## src/rtl/core_wb_rob_if.sv

```systemverilog
// Signal bundle between decode/late-result units and the in-order completion buffer.
// The master side is the issuing pipeline; the slave side is core_wb_rob.
interface core_wb_rob_if #(
   parameter int DATA_W = 32,
   parameter int ADDR_W = 32,
   parameter int REG_AW = 5,
   parameter int DEPTH  = 4
);
   localparam int TAG_W = $clog2(DEPTH);

   logic              ex_halt;
   logic              ex_flush;
   logic              id_valid;
   logic              id_ready;
   logic              id_wb;
   logic [REG_AW-1:0] id_regd;
   logic [ADDR_W-1:0] id_pc;
   logic              id_done;
   logic [DATA_W-1:0] id_data;
   logic [TAG_W-1:0]  id_tag;
   logic              cpl_valid;
   logic [TAG_W-1:0]  cpl_tag;
   logic [DATA_W-1:0] cpl_data;
   logic              wb;
   logic [REG_AW-1:0] wb_addr;
   logic [DATA_W-1:0] wb_data;
   logic [ADDR_W-1:0] ex_pc;
   logic [REG_AW-1:0] rd_a_addr;
   logic [REG_AW-1:0] rd_b_addr;
   logic              fwd_a_hit;
   logic              fwd_b_hit;
   logic [DATA_W-1:0] fwd_a_data;
   logic [DATA_W-1:0] fwd_b_data;
   logic              stall_a;
   logic              stall_b;

   modport master (
      output ex_halt, ex_flush,
      output id_valid, id_wb, id_regd, id_pc, id_done, id_data,
      input  id_ready, id_tag,
      output cpl_valid, cpl_tag, cpl_data,
      input  wb, wb_addr, wb_data, ex_pc,
      output rd_a_addr, rd_b_addr,
      input  fwd_a_hit, fwd_b_hit, fwd_a_data, fwd_b_data, stall_a, stall_b
   );

   modport slave (
      input  ex_halt, ex_flush,
      input  id_valid, id_wb, id_regd, id_pc, id_done, id_data,
      output id_ready, id_tag,
      input  cpl_valid, cpl_tag, cpl_data,
      output wb, wb_addr, wb_data, ex_pc,
      input  rd_a_addr, rd_b_addr,
      output fwd_a_hit, fwd_b_hit, fwd_a_data, fwd_b_data, stall_a, stall_b
   );
endinterface

```

## src/rtl/core_wb_rob.sv

```systemverilog
// Execute/writeback stage: DEPTH-entry circular completion buffer that retires
// results to the register file in program order and forwards to decode.
module core_wb_rob #(
   parameter int DATA_W = 32,
   parameter int ADDR_W = 32,
   parameter int REG_AW = 5,
   parameter int DEPTH  = 4
) (
   input  logic         clk,
   input  logic         rst,
   core_wb_rob_if.slave bus
);
   localparam int TAG_W = $clog2(DEPTH);
   localparam int CNT_W = TAG_W + 1;

   logic [DEPTH-1:0]  valid_q, valid_d;
   logic [DEPTH-1:0]  done_q, done_d;
   logic [DEPTH-1:0]  wb_q;
   logic [REG_AW-1:0] regd_q [DEPTH];
   logic [ADDR_W-1:0] pc_q   [DEPTH];
   logic [DATA_W-1:0] data_q [DEPTH];
   logic [TAG_W-1:0]  head_q, head_d;
   logic [TAG_W-1:0]  tail_q, tail_d;
   logic [CNT_W-1:0]  count_q, count_d;

   logic              head_vld;
   logic              issue;
   logic              retire;
   logic              cpl_fire;
   logic [TAG_W-1:0]  age_idx [DEPTH];

   logic              a_found, a_done, b_found, b_done;
   logic [DATA_W-1:0] a_data, b_data;

   assign head_vld     = valid_q[head_q];
   assign bus.id_ready = (count_q < CNT_W'(DEPTH)) && !bus.ex_halt;
   assign issue        = bus.id_valid && bus.id_ready && !bus.ex_flush;
   assign retire       = head_vld && done_q[head_q] && !bus.ex_halt;
   assign cpl_fire     = bus.cpl_valid && valid_q[bus.cpl_tag] &&
                         !done_q[bus.cpl_tag] && !bus.ex_flush;

   always_comb begin
      valid_d = valid_q;
      done_d  = done_q;
      head_d  = head_q;
      tail_d  = tail_q;
      count_d = count_q;
      if (bus.ex_flush) begin
         valid_d = '0;
         done_d  = '0;
         head_d  = '0;
         tail_d  = '0;
         count_d = '0;
      end else begin
         if (retire) begin
            valid_d[head_q] = 1'b0;
            head_d          = head_q + TAG_W'(1);
         end
         if (issue) begin
            valid_d[tail_q] = 1'b1;
            done_d[tail_q]  = bus.id_done;
            tail_d          = tail_q + TAG_W'(1);
         end
         if (cpl_fire) begin
            done_d[bus.cpl_tag] = 1'b1;
         end
         if (issue && !retire) begin
            count_d = count_q + CNT_W'(1);
         end else if (retire && !issue) begin
            count_d = count_q - CNT_W'(1);
         end
      end
   end

   always_ff @(posedge clk or negedge rst) begin
      if (!rst) begin
         valid_q <= '0;
         done_q  <= '0;
         head_q  <= '0;
         tail_q  <= '0;
         count_q <= '0;
      end else begin
         valid_q <= valid_d;
         done_q  <= done_d;
         head_q  <= head_d;
         tail_q  <= tail_d;
         count_q <= count_d;
      end
   end

   // Payload storage carries no reset: every read is qualified by valid_q.
   always_ff @(posedge clk) begin
      if (issue) begin
         wb_q[tail_q]   <= bus.id_wb;
         regd_q[tail_q] <= bus.id_regd;
         pc_q[tail_q]   <= bus.id_pc;
         data_q[tail_q] <= bus.id_done ? bus.id_data : '0;
      end
      if (cpl_fire) begin
         data_q[bus.cpl_tag] <= bus.cpl_data;
      end
   end

   assign bus.wb      = retire && wb_q[head_q];
   assign bus.wb_addr = head_vld ? regd_q[head_q] : '0;
   assign bus.wb_data = head_vld ? data_q[head_q] : '0;
   assign bus.ex_pc   = head_vld ? pc_q[head_q]   : '0;
   assign bus.id_tag  = tail_q;

   always_comb begin
      for (int i = 0; i < DEPTH; i++) begin
         age_idx[i] = head_q + TAG_W'(i);
      end
   end

   // Walk oldest to youngest so the last match left standing is the youngest producer.
   always_comb begin
      a_found = 1'b0;
      a_done  = 1'b0;
      a_data  = '0;
      b_found = 1'b0;
      b_done  = 1'b0;
      b_data  = '0;
      for (int i = 0; i < DEPTH; i++) begin
         if (valid_q[age_idx[i]] && wb_q[age_idx[i]] &&
             (regd_q[age_idx[i]] == bus.rd_a_addr)) begin
            a_found = 1'b1;
            a_done  = done_q[age_idx[i]];
            a_data  = data_q[age_idx[i]];
         end
         if (valid_q[age_idx[i]] && wb_q[age_idx[i]] &&
             (regd_q[age_idx[i]] == bus.rd_b_addr)) begin
            b_found = 1'b1;
            b_done  = done_q[age_idx[i]];
            b_data  = data_q[age_idx[i]];
         end
      end
   end

   assign bus.fwd_a_hit  = a_found && a_done;
   assign bus.stall_a    = a_found && !a_done;
   assign bus.fwd_a_data = (a_found && a_done) ? a_data : '0;
   assign bus.fwd_b_hit  = b_found && b_done;
   assign bus.stall_b    = b_found && !b_done;
   assign bus.fwd_b_data = (b_found && b_done) ? b_data : '0;

endmodule

```

## src/flat_wrapper.sv

```systemverilog
// flat-port wrapper written by rule: the top's interface ports become plain ports
module core_wb_rob_flat 
#(
   parameter int DATA_W = 32,
   parameter int ADDR_W = 32,
   parameter int REG_AW = 5,
   parameter int DEPTH  = 4
)
  (clk, rst, bus_ex_halt, bus_ex_flush, bus_id_valid, bus_id_wb, bus_id_regd, bus_id_pc, bus_id_done, bus_id_data, bus_id_ready, bus_id_tag, bus_cpl_valid, bus_cpl_tag, bus_cpl_data, bus_wb, bus_wb_addr, bus_wb_data, bus_ex_pc, bus_rd_a_addr, bus_rd_b_addr, bus_fwd_a_hit, bus_fwd_b_hit, bus_fwd_a_data, bus_fwd_b_data, bus_stall_a, bus_stall_b);
  core_wb_rob_if #(.DATA_W(DATA_W), .ADDR_W(ADDR_W), .REG_AW(REG_AW), .DEPTH(DEPTH)) bus_i ();
  input  logic clk;
  input  logic rst;
  input wire logic [$bits(bus_i.ex_halt)-1:0] bus_ex_halt;
  input wire logic [$bits(bus_i.ex_flush)-1:0] bus_ex_flush;
  input wire logic [$bits(bus_i.id_valid)-1:0] bus_id_valid;
  input wire logic [$bits(bus_i.id_wb)-1:0] bus_id_wb;
  input wire logic [$bits(bus_i.id_regd)-1:0] bus_id_regd;
  input wire logic [$bits(bus_i.id_pc)-1:0] bus_id_pc;
  input wire logic [$bits(bus_i.id_done)-1:0] bus_id_done;
  input wire logic [$bits(bus_i.id_data)-1:0] bus_id_data;
  output wire logic [$bits(bus_i.id_ready)-1:0] bus_id_ready;
  output wire logic [$bits(bus_i.id_tag)-1:0] bus_id_tag;
  input wire logic [$bits(bus_i.cpl_valid)-1:0] bus_cpl_valid;
  input wire logic [$bits(bus_i.cpl_tag)-1:0] bus_cpl_tag;
  input wire logic [$bits(bus_i.cpl_data)-1:0] bus_cpl_data;
  output wire logic [$bits(bus_i.wb)-1:0] bus_wb;
  output wire logic [$bits(bus_i.wb_addr)-1:0] bus_wb_addr;
  output wire logic [$bits(bus_i.wb_data)-1:0] bus_wb_data;
  output wire logic [$bits(bus_i.ex_pc)-1:0] bus_ex_pc;
  input wire logic [$bits(bus_i.rd_a_addr)-1:0] bus_rd_a_addr;
  input wire logic [$bits(bus_i.rd_b_addr)-1:0] bus_rd_b_addr;
  output wire logic [$bits(bus_i.fwd_a_hit)-1:0] bus_fwd_a_hit;
  output wire logic [$bits(bus_i.fwd_b_hit)-1:0] bus_fwd_b_hit;
  output wire logic [$bits(bus_i.fwd_a_data)-1:0] bus_fwd_a_data;
  output wire logic [$bits(bus_i.fwd_b_data)-1:0] bus_fwd_b_data;
  output wire logic [$bits(bus_i.stall_a)-1:0] bus_stall_a;
  output wire logic [$bits(bus_i.stall_b)-1:0] bus_stall_b;
  assign bus_i.ex_halt = bus_ex_halt;
  assign bus_i.ex_flush = bus_ex_flush;
  assign bus_i.id_valid = bus_id_valid;
  assign bus_i.id_wb = bus_id_wb;
  assign bus_i.id_regd = bus_id_regd;
  assign bus_i.id_pc = bus_id_pc;
  assign bus_i.id_done = bus_id_done;
  assign bus_i.id_data = bus_id_data;
  assign bus_id_ready = bus_i.id_ready;
  assign bus_id_tag = bus_i.id_tag;
  assign bus_i.cpl_valid = bus_cpl_valid;
  assign bus_i.cpl_tag = bus_cpl_tag;
  assign bus_i.cpl_data = bus_cpl_data;
  assign bus_wb = bus_i.wb;
  assign bus_wb_addr = bus_i.wb_addr;
  assign bus_wb_data = bus_i.wb_data;
  assign bus_ex_pc = bus_i.ex_pc;
  assign bus_i.rd_a_addr = bus_rd_a_addr;
  assign bus_i.rd_b_addr = bus_rd_b_addr;
  assign bus_fwd_a_hit = bus_i.fwd_a_hit;
  assign bus_fwd_b_hit = bus_i.fwd_b_hit;
  assign bus_fwd_a_data = bus_i.fwd_a_data;
  assign bus_fwd_b_data = bus_i.fwd_b_data;
  assign bus_stall_a = bus_i.stall_a;
  assign bus_stall_b = bus_i.stall_b;
  core_wb_rob #(.DATA_W(DATA_W), .ADDR_W(ADDR_W), .REG_AW(REG_AW), .DEPTH(DEPTH)) u_core (.clk(clk), .rst(rst), .bus(bus_i));
endmodule
```

## config.mk

```make
export PLATFORM = asap7
export DESIGN_NAME = core_wb_rob_flat
export DESIGN_NICKNAME = d
export VERILOG_FILES = /design/src/rtl/core_wb_rob_if.sv /design/src/rtl/core_wb_rob.sv /design/src/flat_wrapper.sv
export SDC_FILE = /design/constraint.sdc
export NUM_CORES = 1
export LEC_CHECK = 0
export ABC_CLOCK_PERIOD_IN_PS = 860
export BUFFER_PORTS_ARGS = -buffer_cell BUFx4_ASAP7_75t_R
export CORE_MARGIN = 1
export CORE_UTILIZATION = 60
export CORNER = WC
export CTS_CLUSTER_DIAMETER = 10
export DETAILED_ROUTE_END_ITERATION = 6
export PLACE_DENSITY = 0.92
export SETUP_SLACK_MARGIN = 30.0
export SYNTH_ARGS = -nofsm -noshare
export SYNTH_HDL_FRONTEND = slang
export SYNTH_SLANG_ARGS = --single-unit
```

## constraint.sdc

```tcl
# times in ps, capacitances in fF
create_clock -name clk -period 860 [get_ports clk]
set_input_delay 172 -clock clk [delete_from_list [all_inputs] [get_ports clk]]
set_output_delay 172 -clock clk [all_outputs]
set_load 2 [all_outputs]
```

# Word-level counts from Yosys, hierarchy flattened
# Memories as Yosys holds them, arrays and structs flattened.
# Cells that the tools add are included.
[word_totals] reg_bits=19 ramBits=276 output_inout_bits=141 elab_cells=162 mem_count=3
[classes] addsub=6 magnitude_cmp=10 eq_ne=8 n_mux=85 bitwise=4 reduce_logical=40
[mem_list] memory="u_core.data_q" depth=4 word_bits=32 rd=4 rd_ports_with_merged_regs=0 write_ports=2 line="core_wb_rob.sv:21" text="logic [DATA_W-1:0] data_q [DEPTH];"
[mem_list] memory="u_core.pc_q" depth=4 word_bits=32 rd=1 rd_ports_with_merged_regs=0 write_ports=1 line="core_wb_rob.sv:20" text="logic [ADDR_W-1:0] pc_q [DEPTH];"
[mem_list] memory="u_core.regd_q" depth=4 word_bits=5 rd=4 rd_ports_with_merged_regs=0 write_ports=1 line="core_wb_rob.sv:19" text="logic [REG_AW-1:0] regd_q [DEPTH];"
[ops] operator="two-way mux 32 bit" n=13
[ops] operator="equality test 5 bit" n=8
[ops] operator="two-way mux 1 bit" n=37
[ops] operator="two-way mux 4 bit" n=8
[ops] operator="logical AND 1 bit" n=30
[ops] operator="binary-select mux 1 bit (select 2 bit)" n=14
[ops] operator="< comparator 2 x 3 -> 1 bit, second input constant" n=6
[ops] operator="two-way mux 3 bit" n=3
[ops] operator="bitwise mux 4 bit" n=2
[ops] operator="two-way mux 2 bit" n=4
[ops] operator="OR 4 bit" n=2
[ops] operator="zero test 1 bit" n=7
[ops] operator="demux 1 bit (select 2 bit)" n=3
[ops] operator=">= comparator 2 x 1 -> 1 bit, second input constant" n=3
[ops] operator="two-way mux 5 bit" n=1
[ops] operator="adder 2 x 1 -> 2 bit, second input constant" n=2
[ops] operator="adder 2 bit, second input constant" n=2
[ops] operator="bitwise AND 4 bit" n=1
[ops] operator="NOT 4 bit" n=1
[ops] operator="nonzero test 2 bit" n=2
[ops] operator="adder 3 x 1 -> 3 bit, second input constant" n=1
[ops] operator="< comparator 3 bit, second input constant" n=1
[ops] operator="nonzero test 3 bit" n=1
[ops] operator="subtractor 3 x 1 -> 3 bit, second input constant" n=1

# Longest topological paths before layout
# Gate-level depths: netlist of the first run.
[depth] word_depth=11 mapped_depth=14

# Worst setup path before layout of the first run
# OpenSTA, ideal clock, no wires.
[synth_timing] path_kind="input -> output" startpoint="in bus_rd_b_addr[0]" endpoint="out bus_fwd_b_data[21]" arrival_time_ps=660.9 required_time_ps=688.0 setup_slack_ps=27.1 cell_stages=12 n_path_buf=4 path_cell_list="BUFx2 > NOR2x1 > OA211x2 > AO21x1 > OR3x1 > OR4x1 > BUFx6f > OA21x2 > BUFx6f > BUFx6f > OR4x1 > AOI221x1"
[synth_between] elab_chain_cells=8 word_cells_on_any_way=22 classes_between="4 x eq/ne; 13 x mux; 5 x reduce/logical"
[synth_rtl] element="from (decl)" line="flat_wrapper.sv:31" text="input wire logic [$bits(bus_i.rd_b_addr)-1:0] bus_rd_b_addr;"
[synth_rtl] element="equality test 5 bit" line="core_wb_rob.sv:132" text="(regd_q[age_idx[i]] == bus.rd_b_addr)) begin"
[synth_rtl] element="logical AND 1 bit" line="core_wb_rob.sv:131" text="if (valid_q[age_idx[i]] && wb_q[age_idx[i]] &&"
[synth_rtl] element="two-way mux 1 bit (4 in a row)" line="core_wb_rob.sv:131"
[synth_rtl] element="logical AND 1 bit" line="core_wb_rob.sv:145" text="assign bus.fwd_b_data = (b_found && b_done) ? b_data : '0;"
[synth_rtl] element="two-way mux 32 bit *" line="core_wb_rob.sv:145"
[synth_rtl] element="to (decl)" line="flat_wrapper.sv:35" text="output wire logic [$bits(bus_i.fwd_b_data)-1:0] bus_fwd_b_data;"
# Mark *: on every way between the ends. The rest lies on a longest branch, timed or not.

# Worst setup path in the final report of the first run
[layout_timing] startpoint="reg u_core.head_q[0]" endpoint="out bus_fwd_b_data[19]"
[layout_between] elab_chain_cells=10 word_cells_on_any_way=55 classes_between="3 x add/sub; 4 x eq/ne; 37 x mux; 9 x reduce/logical; 2 x memory"
[layout_rtl] element="from (decl)" line="core_wb_rob.sv:22" text="logic [TAG_W-1:0] head_q, head_d;"
[layout_rtl] element="from (signal assigned)" line="core_wb_rob.sv:79" text="head_q <= '0;"
[layout_rtl] element="from (signal assigned)" line="core_wb_rob.sv:85" text="head_q <= head_d;"
[layout_rtl] element="parallel branches: the longest is 9 deep, another holds memory (4 x 5 bit)"
[layout_rtl] element="two-way mux 32 bit *" line="core_wb_rob.sv:145"
# Mark *: on every way between the ends. The select of a mux whose other input is x is not followed.

==> run summary, run 1 <==
status - finished, violations left
failing checks - setup timing
length of routed wiring on M2 - 2.994 mm
drt wl/cell - 2.951 um
worst path cell trace - BUFx6f > BUFx4f > NAND2x1 > OA211x2 > AO21x1 > XOR2x2 > OR4x2 > OA21x2 > BUFx6f > OR4x1 > AOI221x1 > BUFx5
RSZ-0062 raised after global routing - yes
Slowest cell on crit path - OR4x2
largest net degree at the start of global routing - 112
Top Family by Delay on Critical Path - compound AO/OA/AOI/OAI gates
Post-DP HPWL - 7.163 mm
Setup crit end kind - output pin
Async SR Flop Fraction - 0.05085
CTS root buf - BUFx8
Port-buffer cells - 261
antenna-violating nets left - 0
DR top layer - M6
htree depth - 1
fmax - 1026 MHz
sequential area share after synthesis - 0.2525
Via density - 9.004
Max-Slew Margin vs Limit - 0.08330
yosys synthesis warning count - 1
GP Congestion - 0.6786
fraction of final layout cells sized beyond drive strength 1 - 0.4047
worst vdd ir - 0.001837 V
Initial DRC Count - 1030
Synth Instances - 3045
first-pass GRT wire length - 14.70 mm
Initial Util - 0.6073
hold-fix buffers at CTS - 0
Syn Area/Cell - 0.1136 um^2
Antenna Cells - 0
hold crit path type - input pin to async pin
most used cell, CP - BUFx6f
number of synthesized register bits - 295
final net count - 3407
Setup CP Type - register to output pin
setup violators final - 68
TritonCTS clock tree - done
Final TNS setup - -6943 ps
worst path required time - 688 ps
Final Cycle Share - 1.133
critical path arrival - 803 ps
CTS max path bufs - 3
DR WL M3 - 4.535 mm
Clk Latency, worst-skew pair - 126 ps
final slew viol count - 0
post-synthesis cell area - 345.9 um^2
ys flop type - DFFHQNx1
Worst-Margin Slew - 293.3 ps
Cell Rows - 88
total CTS buffers - 16
total power - 0.001319 W
WL M4 - 2.199 mm
Post-route DRC - 0
Die Ht - 26.01 um
fin worst setup slack - -114.6 ps
Hold Violations, Final - 0
synth-to-layout area growth - 12.99%
DIE AREA - 676.6 um^2
Pre-Repair DR Iteration Count - 4
total number of vias - 31240
Max Cap Violations - 0
GRT Util Overall - 0.1685
worst path bufs/invs - 4
fin util - 0.6861
Worst setup SP type - register
clk sinks - 295
Worst path max stage delay - 97 ps
WL final - 10.24 mm
clk slew on worst S/H paths - 26 ps
dpl ws - -33.61 ps
LEAKAGE - 5687 nW
Netlist cell types - 45
Die Wd - 26.01 um
Critical Path Fanout Max - 10
grt total ovfl - 0
Cell Pwr Density - 3374 nW/um^2
post-layout min period - 974.6 ps
vias in the first global route - 26790
CORE AREA - 569.7 um^2
IO Pins - 262
Worst Skew - 14.55 ps
layer usage:
layer | GRT usage | up-vias
M1 | - | 11090
M2 | 0.3868 | 15900
M3 | 0.3154 | 3789
M4 | 0.07936 | 460
M5 | 0.04560 | 11
M6 | 0 | 0
M7 | 0 | -
cells in the mapped netlist, drive strengths merged (10+ instances only):
| cell type | count | area share |
|---|---|---|
| AND4 | 38 | 0.011 |
| DFFHQN | 280 | 0.24 |
| NAND2 | 223 | 0.057 |
| OR4 | 32 | 0.0094 |
| AO32 | 20 | 0.0067 |
| AOI211 | 10 | 0.0051 |
| INV | 238 | 0.030 |
| AOI21 | 131 | 0.044 |
| AO211 | 11 | 0.0074 |
| AO21 | 260 | 0.066 |
| BUF | 303 | 0.069 |
| OR3 | 151 | 0.038 |
| OA21 | 328 | 0.097 |
| DFFASRHQN | 15 | 0.016 |
| AND2 | 249 | 0.063 |
| AOI221 | 42 | 0.025 |
| AND3 | 170 | 0.043 |
| AO221 | 63 | 0.027 |
| OAI21 | 16 | 0.0054 |
| OR5 | 19 | 0.0064 |
| NAND3 | 11 | 0.0051 |
| OA211 | 144 | 0.049 |
| XNOR2 | 20 | 0.0093 |
| NOR2 | 227 | 0.057 |
repair_timing:
action | in CTS | in global routing
endpoints found under the setup margin | 136 | 129
pin swaps | 16 | 38
resized for setup | 146 | 102
gates cloned | 11 | 11
setup buffers | 14 | 29
worst reg2reg max path: stages, from the launching register on:
cell and delay [ps]:
DFFASRHQNx1 95, BUFx6f 42, BUFx4f 50, BUFx3 49, NOR2x1 20, AO21x1 49
AO21x1 101, NAND3x1 73, AND2x2 58, FAx1 42, AND3x1 48, AO32x1 36
OA21x2 33
through the flow:
stage | hold WS [ps] | cells | cell area [um^2]
floorplan | 94.21 | 3059 | 346.6
global placement | 95.96 | 3378 | 371.3
detailed placement | 96.13 | 3378 | 371.3
CTS | 49.18 | 3430 | 383.7
global route | 44.36 | 3470 | 390.9
finish | 52.84 | 3470 | 390.9
path summary, 6_finish.rpt:
kind                       cells after the start         startpoint                   end  slack [ps]
max                                           12   u_core.head_q[0]    bus_fwd_b_data[19]        -115
min in group clk                               2       bus_ex_flush     u_core.valid_q[3]          72
max in group asynchronous                      1                rst      u_core.done_q[3]         779
max reg2reg                                   12   u_core.head_q[0]     u_core.count_q[2]         131
min                                            1                rst  u_core.bus.id_tag[0]          53
min reg2reg                                    2  u_core.pc_q[3][6]     u_core.pc_q[3][6]          97
cells by family (layout without fill, tap and decap cells):
| kind of cell | count (synthesis) | in the layout | synth area share |
|---|---|---|---|
| adders and majority gates | 1 | 1 | 0.0005900 |
| DFF | 295 | 295 | 0.2525 |
| and+or+nand+nor | 1139 | 1139 | 0.2973 |
| buffers and inverters | 541 | 775 | 0.09896 |
| xor gates and xnor gates | 29 | 29 | 0.01349 |
| other | 1 | 15 | 0.0001264 |
| AOI/OAI and AO/OA | 1039 | 1040 | 0.3371 |
cells in the final DEF (no fill, tap or decap), types with 11 or more instances in the layout:
cell and instances:
OR4x1 31, AO211x2 11, NAND2x1 218, INVx1 236, OA21x2 328, BUFx2 130
OA211x2 144, BUFx3 39, AOI221x1 42, OAI21x1 16, AOI21x1 131, OR5x1 19
BUFx6f 62, DFFASRHQNx1 15, AND4x1 38, BUFx4f 41, TIEHIx1 15, AO221x1 63
AO21x1 256, NOR2x1 225, XNOR2x2 20, OR3x1 150, BUFx5 15, BUFx4 199
AND2x2 248, DFFHQNx1 280, BUFx16f 19, AO32x1 20, AND3x1 169
final cells by class:
type                    instances  area (um^2)
well taps                     176        5.132
clock inverters                 6       0.9914
clock buffers                  21        5.220
tie cells                      15       0.6561
multi-input cells            2209        225.6
repair buffers                508        55.19
fillers                      2376        178.8
inverters                     238        10.61
repair inverters                2       0.1895
flip-flops and latches        295        87.33
power by group:
| part | switching (W) | total (W) | internal, W | leakage, nW |
|---|---|---|---|---|
| combinational | 0.000257 | 0.000573 | 0.000310 | 4690 |
| sequential | 0.0000789 | 0.000533 | 0.000454 | 871 |
| clock | 0.000110 | 0.000213 | 0.000102 | 122 |
| total | 0.000447 | 0.00132 | 0.000866 | 5690 |
sequential cells by signal (all words and copies together) (netlist names):
register / count
u_core.bus.id_tag: 2
u_core.count_q: 3
u_core.data_q: 128
u_core.done_q: 4
u_core.head_q: 2
u_core.pc_q: 128
u_core.regd_q: 20
u_core.valid_q: 4
u_core.wb_q: 4
(Power assumes the default switching activity.)
==> inputs of run 2 (changes only) <==
--- a/config.mk
+++ b/config.mk
@@ -12,7 +12,7 @@
 export CORNER = WC
 export CTS_CLUSTER_DIAMETER = 10
 export DETAILED_ROUTE_END_ITERATION = 6
-export PLACE_DENSITY = 0.92
+export PLACE_DENSITY_LB_ADDON = 0.2
 export SETUP_SLACK_MARGIN = 30.0
 export SYNTH_ARGS = -nofsm -noshare
 export SYNTH_HDL_FRONTEND = slang
==> run 2 against run 1 <==
The flow still finishes with violations (setup timing). Combinational power up 1%. Flip-flop and latch count unchanged. Clock power up 24%. Die area unchanged. Final cell count down 0.40%. Via count down 3.1%. Critical path depth unchanged. Count of clock-buffer cells in the layout up 4. Sequential share of layout area down 0.060 points. Utilization up 0.18 points. Critical path type unchanged. Critical endpoint is now bus_fwd_b_data[11]. Largest cell class unchanged.
==> run summary, run 2 (same netlist as run 1, synthesis figures left out) <==
TritonCTS clock tree - done
most common cell after layout, fill and taps aside - OA21x2
CTS root buf - BUFx8
antenna-violating nets left - 0
final non-filler cell area - 391.9 um^2
GR peak layer - M2
LEAKAGE - 5685 nW
Via density - 8.760
final slew viol count - 0
grt total ovfl - 0
Setup CP Type - register to output pin
total power - 0.001375 W
Post-DP HPWL - 7.224 mm
DIE AREA - 676.6 um^2
Worst-Margin Slew - 286.0 ps
RSZ-0062 raised after global routing - yes
Top Family by Delay on Critical Path - simple AND/OR/NAND/NOR gates
vias in the first global route - 26330
worst vdd ir - 0.001655 V
synth-to-layout area growth - 13.29%
Cell Rows - 88
Worst setup SP type - register
Max-Slew Margin vs Limit - 0.1062
routing usage on M3 - 0.3109
Critical Path Fanout Max - 6
Worst path max stage delay - 101 ps
Worst Skew - 12.10 ps
hold crit path type - input pin to async pin
Antenna Cells - 0
DR WL M3 - 4.420 mm
worst path bufs/invs - 5
Clk Latency, worst-skew pair - 129 ps
Regs by FF count - u_core.data_q (128), u_core.pc_q (128), u_core.regd_q (20)
failing checks - setup timing
CTS max path bufs - 3
largest net degree at the start of global routing - 116
Hold Violations, Final - 0
critical path arrival - 795 ps
most frequent cells in the layout - 328 x OA21x2, 280 x DFFHQNx1, 256 x AO21x1
Initial Util - 0.6073
total CTS buffers - 19
final net count - 3392
Final TNS setup - -6575 ps
WL M4 - 2.007 mm
placed inst area - 370.8 um^2
Die Wd - 26.01 um
htree depth - 1
Initial DRC Count - 944
Final Cycle Share - 1.124
routing usage on M4 - 0.09040
fin worst setup slack - -106.7 ps
Slowest cell on crit path - DFFASRHQNx1
Setup crit end kind - output pin
IO Pins - 262
length of routed wiring on M2 - 3.272 mm
total number of vias - 30280
worst path required time - 688 ps
clk slew on worst S/H paths - 24 ps
worst path cell trace - BUFx6f > BUFx12f > BUFx12f > OA211x2 > OR3x1 > AO21x1 > OR4x1 > OA21x2 > BUFx6f > OR4x1 > AOI221x1 > BUFx5
drt wl/cell - 2.903 um
Post-route DRC - 0
Cell Pwr Density - 3508 nW/um^2
fraction of final layout cells sized beyond drive strength 1 - 0.4034
CORE AREA - 569.7 um^2
setup violators final - 72
hold slack - 49.87 ps
clk sinks - 295
Pre-Repair DR Iteration Count - 6
first-pass GRT wire length - 14.63 mm
Die Ht - 26.01 um
WL final - 10.03 mm
status - finished, violations left
M2 Usage GRT - 0.3947
fmax - 1034 MHz
Port-buffer cells - 261
post-layout min period - 966.7 ps
GRT Util Overall - 0.1687
Max Cap Violations - 0
GP Congestion - 0.6682
==> run 2: path summary, 6_finish.rpt <==
| path | start | endpoint | slack [ps] | cells after the start |
|---|---|---|---|---|
| hold / removal | rst | u_core.bus.id_tag[0] | 50 | 1 |
| max in group asynchronous | rst | u_core.done_q[0] | 781 | 1 |
| setup reg to reg | u_core.head_q[0] | u_core.count_q[2] | 171 | 14 |
| hold reg to reg | u_core.pc_q[3][3] | u_core.pc_q[3][3] | 97 | 2 |
| setup / recovery | u_core.head_q[0] | bus_fwd_b_data[11] | -107 | 12 |
| min in group clk | bus_ex_flush | u_core.valid_q[3] | 72 | 2 |
==> run 2: power breakdown <==
group          leakage (nW)  switching (W)  internal (W)
Sequential              871      0.0000764      0.000454
Combinational          4640       0.000258      0.000316
Clock                   170       0.000121      0.000143
==> run 2: area by class of cell <==
cell class / count / area [um^2]
multi-input cells: 2208 / 225.6
fillers: 2956 / 177.7
flip-flops and latches: 295 / 87.33
repair buffers: 493 / 54.03
inverters: 238 / 10.57
clock buffers: 25 / 7.130
well taps: 176 / 5.132
clock inverters: 6 / 1.429
tie cells: 15 / 0.6561
==> run 2: timing repair <==
| item | 4_1_cts | 5_1_grt |
|---|---|---|
| hold buffers | 0 | 0 |
| cloned | 8 | 5 |
| gates resized for setup | 204 | 92 |
| pin swaps | 33 | 37 |
| endpoints found under the setup margin | 123 | 114 |
| setup buffers | 20 | 20 |
==> run 2: metal layers <==
metal / share of wire / up-vias
M1: - / 11060
M5: 0.033 / 2
M4: 0.20 / 308
M6: 0 / 0
M3: 0.44 / 3098
M2: 0.33 / 15810
M7: 0 / -
==> run 2: stage by stage <==
stage	utilization	setup slack, ps	cells
5_1_grt	0.6880	-128.6	3456
2_1_floorplan	-	37.05	3059
4_1_cts	0.6793	-100.7	3432
3_5_place_dp	0.6510	-1.088	3373
3_3_place_gp	0.6510	-0.8344	3373
6_report	0.6880	-106.7	3456
==> run 2: worst reg2reg max path: cells and delay by family (launching register included) <==
| family | cells | stage delay, ps |
|---|---|---|
| AO/OA/AOI/OAI | 4 | 156 |
| AND/OR/NAND/NOR | 4 | 138 |
| flip-flops | 1 | 101 |
| buffers and inverters | 5 | 221 |
| adder cells (fa/ha/maj) | 1 | 43 |
==> inputs of run 3 (changes only) <==
--- a/config.mk
+++ b/config.mk
@@ -12,7 +12,7 @@
 export CORNER = WC
 export CTS_CLUSTER_DIAMETER = 10
 export DETAILED_ROUTE_END_ITERATION = 6
-export PLACE_DENSITY_LB_ADDON = 0.2
+export PLACE_DENSITY_LB_ADDON = 0.05
 export SETUP_SLACK_MARGIN = 30.0
 export SYNTH_ARGS = -nofsm -noshare
 export SYNTH_HDL_FRONTEND = slang
==> run 3 against run 2 <==
The run still ends with setup timing unresolved. Final cell count grew 0.41%. Largest cell class unchanged. Largest power group unchanged. Critical endpoint is now bus_fwd_a_data[1]. Die area is the same. Global-route usage grew 0.067 points.
==> run summary, run 3 (same netlist as run 1, synthesis figures left out) <==
CTS root buf - BUFx8
Reg2Reg Depth - 10
fill count - 3091
Sw Ratio - 0.3357
worst vdd ir - 0.001585 V
total number of vias - 30260
IO Pins - 262
Setup CP Type - register to output pin
R2R Path Start - u_core.head_q[1]
vias in the first global route - 25940
Cell Pwr Density - 3438 nW/um^2
setup violators final - 124
Worst path max stage delay - 105 ps
CORE AREA - 569.7 um^2
total CTS buffers - 19
critical path arrival - 815 ps
Cell Rows - 88
Initial DRC Count - 898
hold crit path type - input pin to async pin
clk sinks - 295
LEAKAGE - 5781 nW
worst path bufs/invs - 7
post-layout min period - 986.5 ps
most used cell, CP - BUFx3
worst path cell trace - BUFx10 > BUFx12f > INVx11 > AOI211x1 > BUFx3 > OR3x1 > AO221x1 > OR4x1 > BUFx3 > AO21x1 > BUFx6f > OA211x2 > AOI221x1 > BUFx5
failing checks - setup timing
first-pass GRT wire length - 14.65 mm
Antenna Cells - 0
final slew viol count - 0
Worst Skew - 14.40 ps
Worst-Margin Slew - 281.7 ps
htree depth - 1
grt total ovfl - 0
largest net degree at the start of global routing - 96
Die Ht - 26.01 um
most frequent cells in the layout - 328 x OA21x2, 280 x DFFHQNx1, 257 x AO21x1
R2R setup slack - 169 ps
GP Congestion - 0.6587
fmax - 1014 MHz
Post-route DRC - 0
Internal - 0.0008910 W
clk slew on worst S/H paths - 25 ps
synth-to-layout area growth - 13.52%
drt wl/cell - 2.876 um
Port-buffer cells - 261
Clk pwr share - 0.184
Slowest cell on crit path - DFFASRHQNx1
Non-Filler Instances - 3470
WL final - 9.981 mm
Clk Latency, worst-skew pair - 130 ps
Final Cycle Share - 1.147
Net Sw Power - 0.0004533 W
Top Family by Delay on Critical Path - buffers and inverters
Pre-Repair DR Iteration Count - 5
Post-DP HPWL - 7.155 mm
TritonCTS clock tree - done
Regs by FF count - u_core.data_q (128), u_core.pc_q (128), u_core.regd_q (20)
antenna-violating nets left - 0
combinational share of power - 0.418
GRT Util Overall - 0.1694
status - finished, violations left
RSZ-0062 raised after global routing - yes
fin worst setup slack - -126.5 ps
DIE AREA - 676.6 um^2
Max Cap Violations - 0
final net count - 3404
most common cell after layout, fill and taps aside - OA21x2
Seq pwr share - 0.398
RR Endpoint - u_core.count_q[0]
worst path required time - 688 ps
Die Wd - 26.01 um
Worst setup SP type - register
fin util - 0.6893
Via density - 8.719
Initial Util - 0.6073
Max-Slew Margin vs Limit - 0.1195
fraction of final layout cells sized beyond drive strength 1 - 0.4044
Setup crit end kind - output pin
CTS max path bufs - 3
Critical Path Fanout Max - 14
placed cells - 3359
Hold Violations, Final - 0
-- run 3: stage by stage --
stage,setup WS (ps),hold WS [ps],setup TNS [ps],total power (W),cell area (um^2)
2_1_floorplan,37.05,94.21,0,0.0009750,346.6
3_5_place_dp,-13.79,96.11,-219.7,0.001086,369.9
5_1_grt,-147.1,41.20,-11249,0.001383,392.7
6_report,-126.5,47.26,-8526,0.001350,392.7
4_1_cts,-120.0,45.42,-8398,0.001334,389.4
3_3_place_gp,-5.975,96.03,-29.37,0.001077,369.9
-- run 3: repair_timing --
action / CTS / global route
endpoints found under the setup margin: 138 / 137
gates resized for setup: 240 / 53
gates cloned: 17 / 2
pin swaps: 41 / 16
hold buffers: 0 / 0
setup buffers: 46 / 13
-- run 3: area by class of cell --
class                      count  area, um^2  share of cell area
clock inverter                 7       1.137            0.002896
multi-input combinational   2208       225.3              0.5738
inverter                     238       10.63             0.02707
clock buffer                  26       6.474             0.01648
tie                           15      0.6561            0.001671
sequential                   295       87.33              0.2224
tap                          176       5.132             0.01307
timing repair buffer         505       55.99              0.1426
-- run 3: routing by layer --
layer | GRT usage | routed length [um] | vias to the layer above | share of wire
M1 | - | - | 11080 | -
M4 | 0.07490 | 1889 | 320 | 0.19
M3 | 0.2985 | 4237 | 2955 | 0.42
M5 | 0.02959 | 295 | 10 | 0.030
M6 | 0.001853 | 15 | 2 | 0.0015
M7 | 0.0007465 | 2 | - | 0.00020
M2 | 0.4288 | 3540 | 15890 | 0.35
-- run 3: worst max-delay path by stage --
stage                     startpoint  cells after the start  slack, ps            endpoint
finish              u_core.head_q[0]                     14       -127   bus_fwd_a_data[1]
CTS                 u_core.head_q[0]                     13       -120   bus_fwd_b_data[4]
detailed placement  u_core.head_q[0]                     12        -14  bus_fwd_b_data[18]
floorplan           bus_rd_b_addr[0]                     12         37  bus_fwd_b_data[21]
global placement    u_core.head_q[0]                     12         -6  bus_fwd_b_data[19]
global route        u_core.head_q[0]                     14       -147   bus_fwd_a_data[7]
-- run 3: power by group through the flow --
stage | combinational, W | sequential (W) | clock [W]
after floorplan | 0.000448 | 0.000527 | 0
after global placement | 0.000534 | 0.000543 | 0
after detailed placement | 0.000541 | 0.000544 | 0
after CTS | 0.000551 | 0.000535 | 0.000249
after global routing | 0.000585 | 0.000540 | 0.000258
final | 0.000564 | 0.000537 | 0.000249
